**src/rtl/mode_sched_if.sv**
```systemverilog
// Frame-sync, block-classification and mode-output bundle for mode_sched.
// N must match HBLKS*VBLKS of the attached scheduler so that lcnt_o has the right width.
interface mode_sched_if #(
  parameter int N = 100
) ();
  localparam int CW = $clog2(N + 1);

  logic          vs_i;
  logic          blk_valid_i;
  logic          blk_i;
  logic [1:0]    mode_i;
  logic          dl_o;
  logic          ld_o;
  logic [1:0]    state_o;
  logic [CW-1:0] lcnt_o;

  modport master (
    output vs_i, blk_valid_i, blk_i, mode_i,
    input  dl_o, ld_o, state_o, lcnt_o
  );

  modport slave (
    input  vs_i, blk_valid_i, blk_i, mode_i,
    output dl_o, ld_o, state_o, lcnt_o
  );
endinterface

```
**src/rtl/mode_sched.sv**
```systemverilog
// Per-frame light/dark vote with hysteresis, streak filtering and hold-off,
// producing the smoother's invert targets; forced modes override at frame boundaries.
module mode_sched #(
  parameter int HBLKS  = 10,
  parameter int VBLKS  = 10,
  parameter int TH_HI  = 60,
  parameter int TH_LO  = 40,
  parameter int STABLE = 3,
  parameter int HOLD   = 120
) (
  input  logic         clk_i,
  input  logic         rst_ni,
  mode_sched_if.slave  bus
);
  localparam int N  = HBLKS * VBLKS;
  localparam int CW = $clog2(N + 1);
  localparam int SW = $clog2(STABLE + 1);
  localparam int HW = $clog2(HOLD + 2);

  typedef enum logic [1:0] {PASS = 2'b00, DARK = 2'b01, LIGHT = 2'b10} st_t;

  st_t           state, state_nxt, cand, cand_nxt;
  logic [SW-1:0] streak, streak_nxt;
  logic [HW-1:0] hold, hold_nxt;
  logic [CW-1:0] tot, tot_nxt, lcnt, lcnt_nxt, lcnt_last, lcnt_last_nxt;
  logic          vs_q, dl, ld, dl_nxt, ld_nxt;
  logic          frame_edge, frame_ok, strobe, light;
  st_t           vote, forced;

  function automatic logic [CW-1:0] sat_cnt(input logic [CW-1:0] v);
    return (v >= CW'(N)) ? v : v + 1'b1;
  endfunction

  function automatic logic [SW-1:0] sat_streak(input logic [SW-1:0] v);
    return (v >= SW'(STABLE)) ? v : v + 1'b1;
  endfunction

  // Counts strictly inside (TH_LO, TH_HI) keep the current state.
  function automatic st_t vote_of(input logic [CW-1:0] l, input st_t cur);
    if (l >= CW'(TH_HI)) return LIGHT;
    if (l <= CW'(TH_LO)) return DARK;
    return cur;
  endfunction

  function automatic st_t mode_state(input logic [1:0] m);
    case (m)
      2'b01:   return DARK;
      2'b10:   return LIGHT;
      default: return PASS;
    endcase
  endfunction

  assign frame_edge = bus.vs_i & ~vs_q;
  assign frame_ok   = (tot == CW'(N));
  assign strobe     = bus.blk_valid_i;
  assign light      = bus.blk_valid_i & bus.blk_i;
  assign vote       = vote_of(lcnt, state);
  assign forced     = mode_state(bus.mode_i);

  always_ff @(posedge clk_i) begin
    if (!rst_ni) begin
      vs_q      <= 1'b1;
      state     <= PASS;
      cand      <= PASS;
      streak    <= '0;
      hold      <= '0;
      tot       <= '0;
      lcnt      <= '0;
      lcnt_last <= '0;
      dl        <= 1'b0;
      ld        <= 1'b1;
    end else begin
      vs_q      <= bus.vs_i;
      state     <= state_nxt;
      cand      <= cand_nxt;
      streak    <= streak_nxt;
      hold      <= hold_nxt;
      tot       <= tot_nxt;
      lcnt      <= lcnt_nxt;
      lcnt_last <= lcnt_last_nxt;
      dl        <= dl_nxt;
      ld        <= ld_nxt;
    end
  end

  always_comb begin
    state_nxt     = state;
    cand_nxt      = cand;
    streak_nxt    = streak;
    hold_nxt      = hold;
    tot_nxt       = tot;
    lcnt_nxt      = lcnt;
    lcnt_last_nxt = lcnt_last;
    if (frame_edge) begin
      // A strobe coincident with the boundary belongs to the new frame.
      tot_nxt  = CW'(strobe);
      lcnt_nxt = CW'(light);
      hold_nxt = (hold == '0) ? hold : hold - 1'b1;
      if (frame_ok) lcnt_last_nxt = lcnt;
      if (bus.mode_i != 2'b00) begin
        state_nxt  = forced;
        streak_nxt = '0;
        if (forced != state) hold_nxt = HW'(HOLD);
      end else if (frame_ok) begin
        if (vote == state) begin
          streak_nxt = '0;
        end else if (vote == cand) begin
          streak_nxt = sat_streak(streak);
        end else begin
          cand_nxt   = vote;
          streak_nxt = SW'(1);
        end
        // A blocked commit keeps the streak saturated until hold runs out.
        if (streak_nxt >= SW'(STABLE) && hold == '0) begin
          state_nxt  = cand_nxt;
          streak_nxt = '0;
          hold_nxt   = HW'(HOLD);
        end
      end
    end else begin
      if (strobe) tot_nxt  = sat_cnt(tot);
      if (light)  lcnt_nxt = sat_cnt(lcnt);
    end
  end

  always_comb begin
    dl_nxt = 1'b0;
    ld_nxt = 1'b1;
    case (state_nxt)
      DARK:    ld_nxt = 1'b0;
      LIGHT:   dl_nxt = 1'b1;
      default: ;
    endcase
  end

  assign bus.state_o = state;
  assign bus.dl_o    = dl;
  assign bus.ld_o    = ld;
  assign bus.lcnt_o  = lcnt_last;
endmodule

```
**src/flat_wrapper.sv**
```systemverilog
// flat-port wrapper written by rule: the top's interface ports become plain ports
module mode_sched_flat 
#(
  parameter int HBLKS  = 10,
  parameter int VBLKS  = 10,
  parameter int TH_HI  = 60,
  parameter int TH_LO  = 40,
  parameter int STABLE = 3,
  parameter int HOLD   = 120
)
  (clk_i, rst_ni, bus_vs_i, bus_blk_valid_i, bus_blk_i, bus_mode_i, bus_dl_o, bus_ld_o, bus_state_o, bus_lcnt_o);
  mode_sched_if #(.N(100)) bus_i ();
  input  logic clk_i;
  input  logic rst_ni;
  input wire logic [$bits(bus_i.vs_i)-1:0] bus_vs_i;
  input wire logic [$bits(bus_i.blk_valid_i)-1:0] bus_blk_valid_i;
  input wire logic [$bits(bus_i.blk_i)-1:0] bus_blk_i;
  input wire logic [$bits(bus_i.mode_i)-1:0] bus_mode_i;
  output wire logic [$bits(bus_i.dl_o)-1:0] bus_dl_o;
  output wire logic [$bits(bus_i.ld_o)-1:0] bus_ld_o;
  output wire logic [$bits(bus_i.state_o)-1:0] bus_state_o;
  output wire logic [$bits(bus_i.lcnt_o)-1:0] bus_lcnt_o;
  assign bus_i.vs_i = bus_vs_i;
  assign bus_i.blk_valid_i = bus_blk_valid_i;
  assign bus_i.blk_i = bus_blk_i;
  assign bus_i.mode_i = bus_mode_i;
  assign bus_dl_o = bus_i.dl_o;
  assign bus_ld_o = bus_i.ld_o;
  assign bus_state_o = bus_i.state_o;
  assign bus_lcnt_o = bus_i.lcnt_o;
  mode_sched #(.HBLKS(HBLKS), .VBLKS(VBLKS), .TH_HI(TH_HI), .TH_LO(TH_LO), .STABLE(STABLE), .HOLD(HOLD)) u_core (.clk_i(clk_i), .rst_ni(rst_ni), .bus(bus_i));
endmodule
```
**config.mk**
```make
export PLATFORM = asap7
export DESIGN_NAME = mode_sched_flat
export DESIGN_NICKNAME = d
export VERILOG_FILES = /design/src/rtl/mode_sched_if.sv /design/src/rtl/mode_sched.sv /design/src/flat_wrapper.sv
export SDC_FILE = /design/constraint.sdc
export NUM_CORES = 1
export LEC_CHECK = 0
export BUFFER_PORTS_ARGS = -buffer_cell BUFx2_ASAP7_75t_R
export CAP_MARGIN = 0
export CORE_ASPECT_RATIO = 0.7
export CORE_MARGIN = 2
export CORE_UTILIZATION = 35
export CORNER = TC
export DETAILED_ROUTE_END_ITERATION = 7
export SYNTH_ARGS = -nofsm -noshare
export SYNTH_HDL_FRONTEND = slang
export SYNTH_SLANG_ARGS = --single-unit
```
**constraint.sdc**
```tcl
# times in ps, capacitances in fF
create_clock -name clk_i -period 410 [get_ports clk_i]
set_input_delay 82 -clock clk_i [delete_from_list [all_inputs] [get_ports clk_i]]
set_output_delay 82 -clock clk_i [all_outputs]
set_load 2 [all_outputs]
```
==> flow_summary.json, run 1 <==
{
  "setup_viol": 0,
  "numCtsBuffers": 5,
  "rsz0062_at_grt": "false",
  "insertion_delay_ps": 56,
  "grt.total_usage_pct": 4.24,
  "finClkSkew_ps": 3.50,
  "layout_setup_ws_ps": 54.6,
  "cp-startpoint": "u_core.lcnt[4]",
  "grt_pass1_vias": 2042,
  "synth_cells": 244,
  "leakage_uw": 0.0308,
  "area_delta_synth_final_pct": 9.06,
  "p_per_area_nw_per_um2": 6090,
  "nets": 267,
  "routed_wirelength_um": 611,
  "m4_wirelength_um": 63,
  "ys_ff_latch": 37,
  "grt_pass1_wl_um": 980,
  "criticalPathCategory": "register to register",
  "wl_m3_um": 246,
  "final_area_sq_um": 33.7,
  "grt.overflow.total": 0,
  "hpwl_um": 443,
  "cts_resized": 0,
  "slowest_delay_ps": 75,
  "n_fill_cell": 404,
  "placedInstanceArea_sq_um": 33.0,
  "ir_worst_vdd_uv": 2470,
  "layout_min_cycle_time_ps": 355,
  "start_kind": "register",
  "postCtsSetupBuffers": 0,
  "drv_slew": 0,
  "h-tree-depth": 2,
  "placement.io_buffers": 17,
  "dieArea_sq_um": 181,
  "coreArea_sq_um": 84.5,
  "most-common-layout-cells": "DFFHQNx1 (37), INVx1 (35), NAND2x1 (19), AO21x1 (17), BUFx2 (17)",
  "critPathRequiredTime_ps": 461,
  "clk_pin_slew_ps": 22,
  "finalSetupTns_ps": 0,
  "finalCritPeriodShare_pct": 86.7,
  "cp_num_cells": 7,
  "wl_m2_um": 286,
  "relSlewSlack_pct": 63.5,
  "syn_area_sq_um": 30.9,
  "die_h_um": 11.9,
  "worstHoldPathCells": 3,
  "tightest_slew_ps": 117,
  "crit_buf_inv": 0,
  "yosysSeqAreaShare_pct": 34.9,
  "via_per_inst": 7.22,
  "final_hold_viol_count": 0,
  "drc": 0,
  "clock_path_buffers": 2,
  "status": "finished clean",
  "start_util_pct": 36.6,
  "r2r_start": "u_core.lcnt[4]",
  "crit_end": "u_core.hold[4]",
  "antenna_left": 0,
  "synth_nets": 251,
  "fmax_mhz": 2810,
  "ys.flop_type": "DFFHQNx1",
  "wl_per_cell_um": 1.94,
  "avgSynthCellArea_sq_um": 0.127,
  "cp.arrival_ps": 407,
  "finalPower_uw": 205,
  "drtIter0Drc": 31,
  "rows": 28,
  "ys_types": 41,
  "io_pins": 18,
  "ys_warn_count": 1,
  "ys_async_sr_fraction_pct": 0,
  "cts_tree": "built",
  "holdCritPathClass": "input pin to register",
  "die_x_um": 15.2,
  "r2r_cells": 7,
  "rrSetupSlack_ps": 55,
  "mostFrequentLayoutCell": "DFFHQNx1",
  "reg2reg_to": "u_core.hold[4]",
  "dr.pass1.iters": 3,
  "clock_sinks": 37,
  "place_ws_ps": 55.7,
  "antenna_cells": 0,
  "end_kind": "register",
  "critical-path-top-delay-family": "simple AND/OR/NAND/NOR gates",
  "vias": 2273,
  "grt_max_degree": 33,
  "cts_root_buf": "BUFx4",
  "drive_above_1_share_pct": 31.7,
  "maxCapViolCount": 0,
  "path_cells": "AND2x2 > AO32x1 > OA21x2 > NOR3x1 > AND5x2 > OR4x1 > OA211x2",
  "place_congestion": 0.546,
  "postCtsHoldBufs": 0,
  "path_max_fanout": 7,
  "slowest_stage": "DFFHQNx1"
}
-- stage by stage --
stage | instances | util [%] | hold WS, ps
after floorplan | 244 | - | 67.5
after detailed placement | 309 | 39.0 | 70.8
after CTS | 315 | 39.9 | 57.0
after global placement | 309 | 39.0 | 69.4
after global routing | 315 | 39.9 | 58.3
final | 315 | 39.9 | 59.0
-- logic make-up after synthesis --
logic type                count (synthesis)  synth area share (%)
buffers and inverters                    47                  8.54
AOI/OAI and AO/OA                        64                  24.4
xor gates and xnor gates                  6                  3.11
and+or+nand+nor                          90                  29.1
DFF                                      37                  34.9
-- power by group --
| part | switching, uW | leakage (uW) | internal, uW |
|---|---|---|---|
| sequential | 2.72 | 0.00814 | 109 |
| combinational | 14.5 | 0.0218 | 11.8 |
| clock | 34.6 | 0.000904 | 32.4 |
-- area by class of cell --
class	count	area [sq um]	area share (%)
well taps	56	1.63	4.84
flip-flops and latches	37	10.8	32.0
inverters	36	1.59	4.71
clock buffers	6	0.714	2.12
repair buffers	20	1.50	4.46
multi-input cells	160	17.5	51.9
-- worst min path at each step --
| stage | start | end | slack (ps) |
|---|---|---|---|
| 6_report | bus_vs_i | u_core.vs_q | 59 |
| 5_1_grt | bus_vs_i | u_core.vs_q | 58 |
| 4_1_cts | bus_vs_i | u_core.vs_q | 57 |
| 3_5_place_dp | u_core.tot[6] | u_core.tot[6] | 71 |
| 3_3_place_gp | u_core.tot[4] | u_core.tot[4] | 69 |
| 2_1_floorplan | u_core.tot[4] | u_core.tot[4] | 67 |
-- Yosys cell counts (2+ instances only) --
library cell | number | share of area (%)
AOI211x1 | 2 | 1.1
INVx1 | 35 | 5.0
AO221x1 | 2 | 0.94
OAI21x1 | 2 | 0.75
OA221x2 | 2 | 1.5
AO22x1 | 2 | 0.85
AO32x1 | 2 | 0.75
BUFx2 | 6 | 1.4
OA21x2 | 4 | 1.3
NAND2x2 | 2 | 0.94
AOI22x1 | 4 | 1.9
AND4x1 | 11 | 3.6
AO21x1 | 17 | 4.8
AOI21x1 | 7 | 2.6
DFFHQNx1 | 37 | 35
OR3x1 | 9 | 2.5
AND3x1 | 12 | 3.4
XNOR2x2 | 5 | 2.6
AND2x2 | 11 | 3.1
NAND2x1 | 19 | 5.4
OR2x2 | 6 | 1.7
NOR2x1 | 7 | 2.0
BUFx6f | 2 | 0.94
OR4x1 | 4 | 1.3
OA33x2 | 2 | 0.94
OA211x2 | 16 | 6.0
BUFx4f | 2 | 0.75
-- worst reg2reg max path, stage by stage, from the launching register on --
cell      delay [ps]
DFFHQNx1          75
AND2x2            37
AO32x1            59
OA21x2            41
NOR3x1            28
AND5x2            40
OR4x1             37
OA211x2           35
-- registers in the layout, summed over array words and instances (netlist names) --
| name | count |
|---|---|
| u_core.bus.state_o | 2 |
| u_core.hold | 7 |
| u_core.vs_q | 1 |
| u_core.bus.lcnt_o | 7 |
| u_core.bus.ld_o | 1 |
| u_core.tot | 7 |
| u_core.bus.dl_o | 1 |
| u_core.streak | 2 |
| u_core.cand | 2 |
| u_core.lcnt | 7 |
-- metal layers --
metal	vias to the layer above	GRT usage, %	share of wire, %
M2	1234	10.9	47
M3	131	6.93	40
M5	0	0.973	2.3
M6	0	0	0
M7	-	0	0
M4	21	1.98	10
M1	887	-	-
(Power assumes the default switching activity.)
==> run 2, diff against run 1 <==
- ABC_CLOCK_PERIOD_IN_PS: not set -> 410
- PLACE_DENSITY: not set -> 0.61
==> run 2 against run 1 <==
  * Sequential cell count unchanged
  * Design area up 0.17%
  * Maximum frequency down 1.1%
  * Setup slack worse by 3.9 ps
  * Total power down 0.15%
  * Count of clock-buffer cells in the layout up 1
  * Critical path type unchanged
  * Highest routed layer unchanged
==> flow_summary.json, run 2 (synthesis gave the netlist of run 1 again) <==
{
  "postCtsSetupBuffers": 0,
  "rows": 28,
  "wl_m2_um": 294,
  "grt_pass1_wl_um": 938,
  "vias": 2250,
  "final_hold_viol_count": 0,
  "whs_ps": 57.1,
  "slowest_stage": "DFFHQNx1",
  "end_kind": "register",
  "p_seq_share_pct": 54.7,
  "antenna_left": 0,
  "r2r_start": "u_core.lcnt[3]",
  "rsz0062_at_grt": "false",
  "path_cells": "AO21x2 > AO32x1 > OA221x2 > NOR3x1 > AND5x2 > OR4x1 > OA211x2",
  "slowest_delay_ps": 77,
  "wl_per_cell_um": 1.89,
  "rrSetupSlack_ps": 51,
  "placedInstanceArea_sq_um": 33.0,
  "p_per_area_nw_per_um2": 6070,
  "clkPwrFrac_pct": 32.4,
  "drv_slew": 0,
  "clk_pin_slew_ps": 24,
  "via_per_inst": 7.10,
  "hpwl_um": 440,
  "placement.io_buffers": 17,
  "m4_wirelength_um": 64,
  "drc": 0,
  "grt.overflow.total": 0,
  "nets": 267,
  "leakage_uw": 0.0308,
  "grt_pass1_vias": 1899,
  "final_area_sq_um": 33.8,
  "criticalPathCategory": "register to register",
  "drive_above_1_share_pct": 32.2,
  "wl_m3_um": 226,
  "power.share.switching_pct": 26.3,
  "cp.arrival_ps": 404,
  "dr.pass1.iters": 4,
  "critical-path-top-delay-family": "compound AO/OA/AOI/OAI gates",
  "cp_num_cells": 7,
  "clock_path_buffers": 2,
  "path_max_fanout": 7,
  "cts_tree": "built",
  "coreArea_sq_um": 84.5,
  "cp-startpoint": "u_core.lcnt[3]",
  "cts_root_buf": "BUFx4",
  "switching_power_uw": 54.0,
  "cts_resized": 0,
  "holdCritPathClass": "input pin to register",
  "area_delta_synth_final_pct": 9.24,
  "die_h_um": 11.9,
  "clock_sinks": 37,
  "finalCritPeriodShare_pct": 87.6,
  "seq_area_sq_um": 10.8,
  "most-common-layout-cells": "DFFHQNx1 (37), INVx1 (35), NAND2x1 (19), BUFx2 (18), AO21x1 (17)",
  "drtIter0Drc": 37,
  "start_util_pct": 36.6,
  "layout_min_cycle_time_ps": 359,
  "start_kind": "register",
  "mostFrequentLayoutCell": "DFFHQNx1",
  "numCtsBuffers": 5,
  "grt_max_degree": 33,
  "dieArea_sq_um": 181,
  "insertion_delay_ps": 56,
  "intPower_uw": 151,
  "setup_viol": 0,
  "antenna_cells": 0,
  "ir_worst_vdd_uv": 2490,
  "io_pins": 18,
  "p_comb_share_pct": 12.9,
  "h-tree-depth": 2,
  "n_fill_cell": 423,
  "r2r_cells": 7,
  "critPathRequiredTime_ps": 454,
  "grt.total_usage_pct": 4.03,
  "worstHoldPathCells": 3,
  "die_x_um": 15.2,
  "crit_end": "u_core.hold[4]",
  "maxCapViolCount": 0,
  "crit_buf_inv": 0,
  "fmax_mhz": 2780,
  "finalSetupTns_ps": 0,
  "finClkSkew_ps": 4.00,
  "multi_input_area_sq_um": 17.5,
  "reg2reg_to": "u_core.hold[4]",
  "place_congestion": 0.572,
  "tightest_slew_ps": 117,
  "status": "finished clean",
  "routed_wirelength_um": 600,
  "relSlewSlack_pct": 63.3,
  "postCtsHoldBufs": 0
}
-- run 2: cell types whose count changed in the layout (fill, tap and decap cells not counted), sizes merged --
cell  delta
BUF      +1
INV      +1
-- run 2: layout make-up --
type,instances,area share [%]
clock buffer,7,2.07
multi-input combinational,160,51.8
tap,56,4.84
timing repair buffer,20,4.45
sequential,37,32.0
clock inverter,1,0.216
inverter,36,4.71
-- run 2: worst min path at each step --
stage	startpoint	end
final	bus_vs_i	u_core.vs_q
after global routing	bus_vs_i	u_core.vs_q
after CTS	bus_vs_i	u_core.vs_q
after detailed placement	u_core.tot[4]	u_core.tot[4]
after global placement	u_core.tot[4]	u_core.tot[4]
after floorplan	u_core.tot[4]	u_core.tot[4]
-- run 2: per-layer routing --
metal	track usage, %	part of all wire, %
M2	11.2	49
M3	5.78	38
M4	1.76	11
M5	1.09	2.5
M6	0	0
M7	0	0
-- run 2: metrics by stage --
step                utilization (%)  power [uW]  setup WS, ps  instances
floorplan                         -         138          85.5        244
global placement               39.0         143          59.6        309
detailed placement             39.0         143          54.6        309
CTS                            40.0         206          55.6        317
global route                   40.0         211          46.6        317
finish                         40.0         205          50.6        317
-- run 2: power groups by stage --
stage / clock network (uW) / logic (uW) / registers [uW]
after floorplan: 0 / 22.2 / 116
after global placement: 0 / 26.3 / 117
after detailed placement: 0 / 26.2 / 117
after CTS: 67.6 / 26.3 / 112
after global routing: 70.7 / 27.6 / 112
final: 66.5 / 26.4 / 112
-- run 2: tightest hold or removal path, cell delays in order --
cell and delay, ps:
BUFx2 19, INVx1 17, NAND2x1 10
==> run 3, diff against run 2 <==
- BUFFER_PORTS_ARGS: -buffer_cell BUFx2_ASAP7_75t_R -> not set
- DONT_BUFFER_PORTS: not set -> 1
- PLACE_DENSITY: 0.61 -> 0.59
==> run 3 against run 2 <==
  * Die area unchanged
  * Global-route usage is 0.25 points higher
  * Via count shrank 4.4%
  * Non-clock buffer count is 18 lower
  * Critical path depth is the same
  * Routed wire length increased by 1.7%
  * Clock power rose by 37%
  * Setup slack improved by 0.36 ps
  * Design area is 2.8% lower
  * Cell count fell by 5.7%
  * Highest routed layer unchanged
  * Maximum frequency increased by 0.10%
  * Largest cell class unchanged
==> flow_summary.json, run 3 (synthesis gave the netlist of run 1 again) <==
{
  "setup_viol": 0,
  "status": "finished clean",
  "place_congestion": 0.519,
  "leakage_uw": 0.0294,
  "coreArea_sq_um": 84.5,
  "finalCritPeriodShare_pct": 87.6,
  "maxCapViolCount": 0,
  "r2r_cells": 7,
  "dieArea_sq_um": 181,
  "drive_above_1_share_pct": 27.2,
  "fmax_mhz": 2790,
  "placedInstanceArea_sq_um": 31.7,
  "cts_root_buf": "BUFx4",
  "cp.arrival_ps": 411,
  "p_per_area_nw_per_um2": 6880,
  "routed_wirelength_um": 610,
  "relSlewSlack_pct": 53.4,
  "drv_slew": 0,
  "grt.overflow.total": 0,
  "most-common-layout-cells": "DFFHQNx1 (37), INVx1 (35), NAND2x1 (19), AO21x1 (17), OA211x2 (16)",
  "drc": 0,
  "drtIter0Drc": 83,
  "grt_pass1_vias": 1932,
  "vias": 2150,
  "wl_m2_um": 296,
  "start_kind": "register",
  "hpwl_um": 439,
  "layout_min_cycle_time_ps": 359,
  "worstHoldPathCells": 1,
  "final_area_sq_um": 32.8,
  "end_kind": "register",
  "m4_wirelength_um": 61,
  "mostFrequentLayoutCell": "DFFHQNx1",
  "cts_tree": "built",
  "area_delta_synth_final_pct": 6.13,
  "wl_per_cell_um": 2.04,
  "die_h_um": 11.9,
  "start_util_pct": 36.6,
  "nets": 249,
  "grt.total_usage_pct": 4.28,
  "antenna_cells": 0,
  "grt_max_degree": 33,
  "holdCritPathClass": "input pin to register",
  "path_max_fanout": 7,
  "insertion_delay_ps": 59,
  "via_per_inst": 7.19,
  "h-tree-depth": 2,
  "placement.io_buffers": 0,
  "tightest_slew_ps": 149,
  "clock_sinks": 37,
  "clock_path_buffers": 2,
  "finClkSkew_ps": 5.41,
  "cts_resized": 0,
  "postCtsHoldBufs": 0,
  "finalSetupTns_ps": 0,
  "final_hold_viol_count": 0,
  "rsz0062_at_grt": "false",
  "wl_m3_um": 223,
  "clk_pin_slew_ps": 24,
  "io_pins": 18,
  "postCtsSetupBuffers": 0,
  "dr.pass1.iters": 3,
  "numCtsBuffers": 5,
  "ir_worst_vdd_uv": 3010,
  "rows": 28,
  "antenna_left": 0,
  "grt_pass1_wl_um": 974,
  "criticalPathCategory": "register to register",
  "die_x_um": 15.2,
  "critPathRequiredTime_ps": 462
}
[run 3: cell types whose count changed in the layout (fill, tap and decap cells not counted), sizes merged]
cell and delta:
BUF -18
[run 3: report_power, final]
group / switching (uW) / internal (uW)
Combinational: 11.9 / 10.6
Sequential: 2.67 / 109
Clock: 39.5 / 51.7
[run 3: critical path: stages (launching register included)]
cell,delay [ps]
DFFHQNx1,75
AND2x2,36
AO32x1,59
OA21x2,41
NOR3x1,28
AND5x2,41
OR4x1,37
OA211x2,36
[run 3: final cells by class]
cell class | instances | area (sq um)
Clock inverter | 1 | 0.0729
Timing Repair Buffer | 2 | 0.175
Clock buffer | 7 | 1.06
Inverter | 36 | 1.59
Sequential cell | 37 | 10.8
Fill cell | 410 | 51.7
Multi-Input combinational cell | 160 | 17.5
Tap cell | 56 | 1.63
[run 3: through the flow]
step / total power, uW / std cells / worst slack [ps] / hold slack (ps) / util (%)
6_report: 226 / 299 / 51.0 / 24.4 / 38.8
5_1_grt: 232 / 299 / 42.7 / 22.2 / 38.8
3_5_place_dp: 139 / 291 / 54.8 / 70.5 / 37.5
4_1_cts: 227 / 299 / 52.9 / 21.8 / 38.8
3_3_place_gp: 139 / 291 / 58.1 / 69.8 / 37.5
2_1_floorplan: 138 / 244 / 85.5 / 67.5 / -
[run 3: worst paths after layout]
path,from,end,slack (ps)
min reg2reg,u_core.tot[4],u_core.tot[4],70
min,rst_ni,u_core.vs_q,24
max,u_core.lcnt[4],u_core.hold[4],51
max reg2reg,u_core.lcnt[4],u_core.hold[4],51
[run 3: routing by layer]
metal	global-route usage [%]	part of all wire [%]	up-vias
M3	6.31	37	102
M5	1.67	4.8	0
M1	-	-	853
M2	11.0	49	1175
M4	2.18	10	20
M6	0	0	0
M7	0	0	-
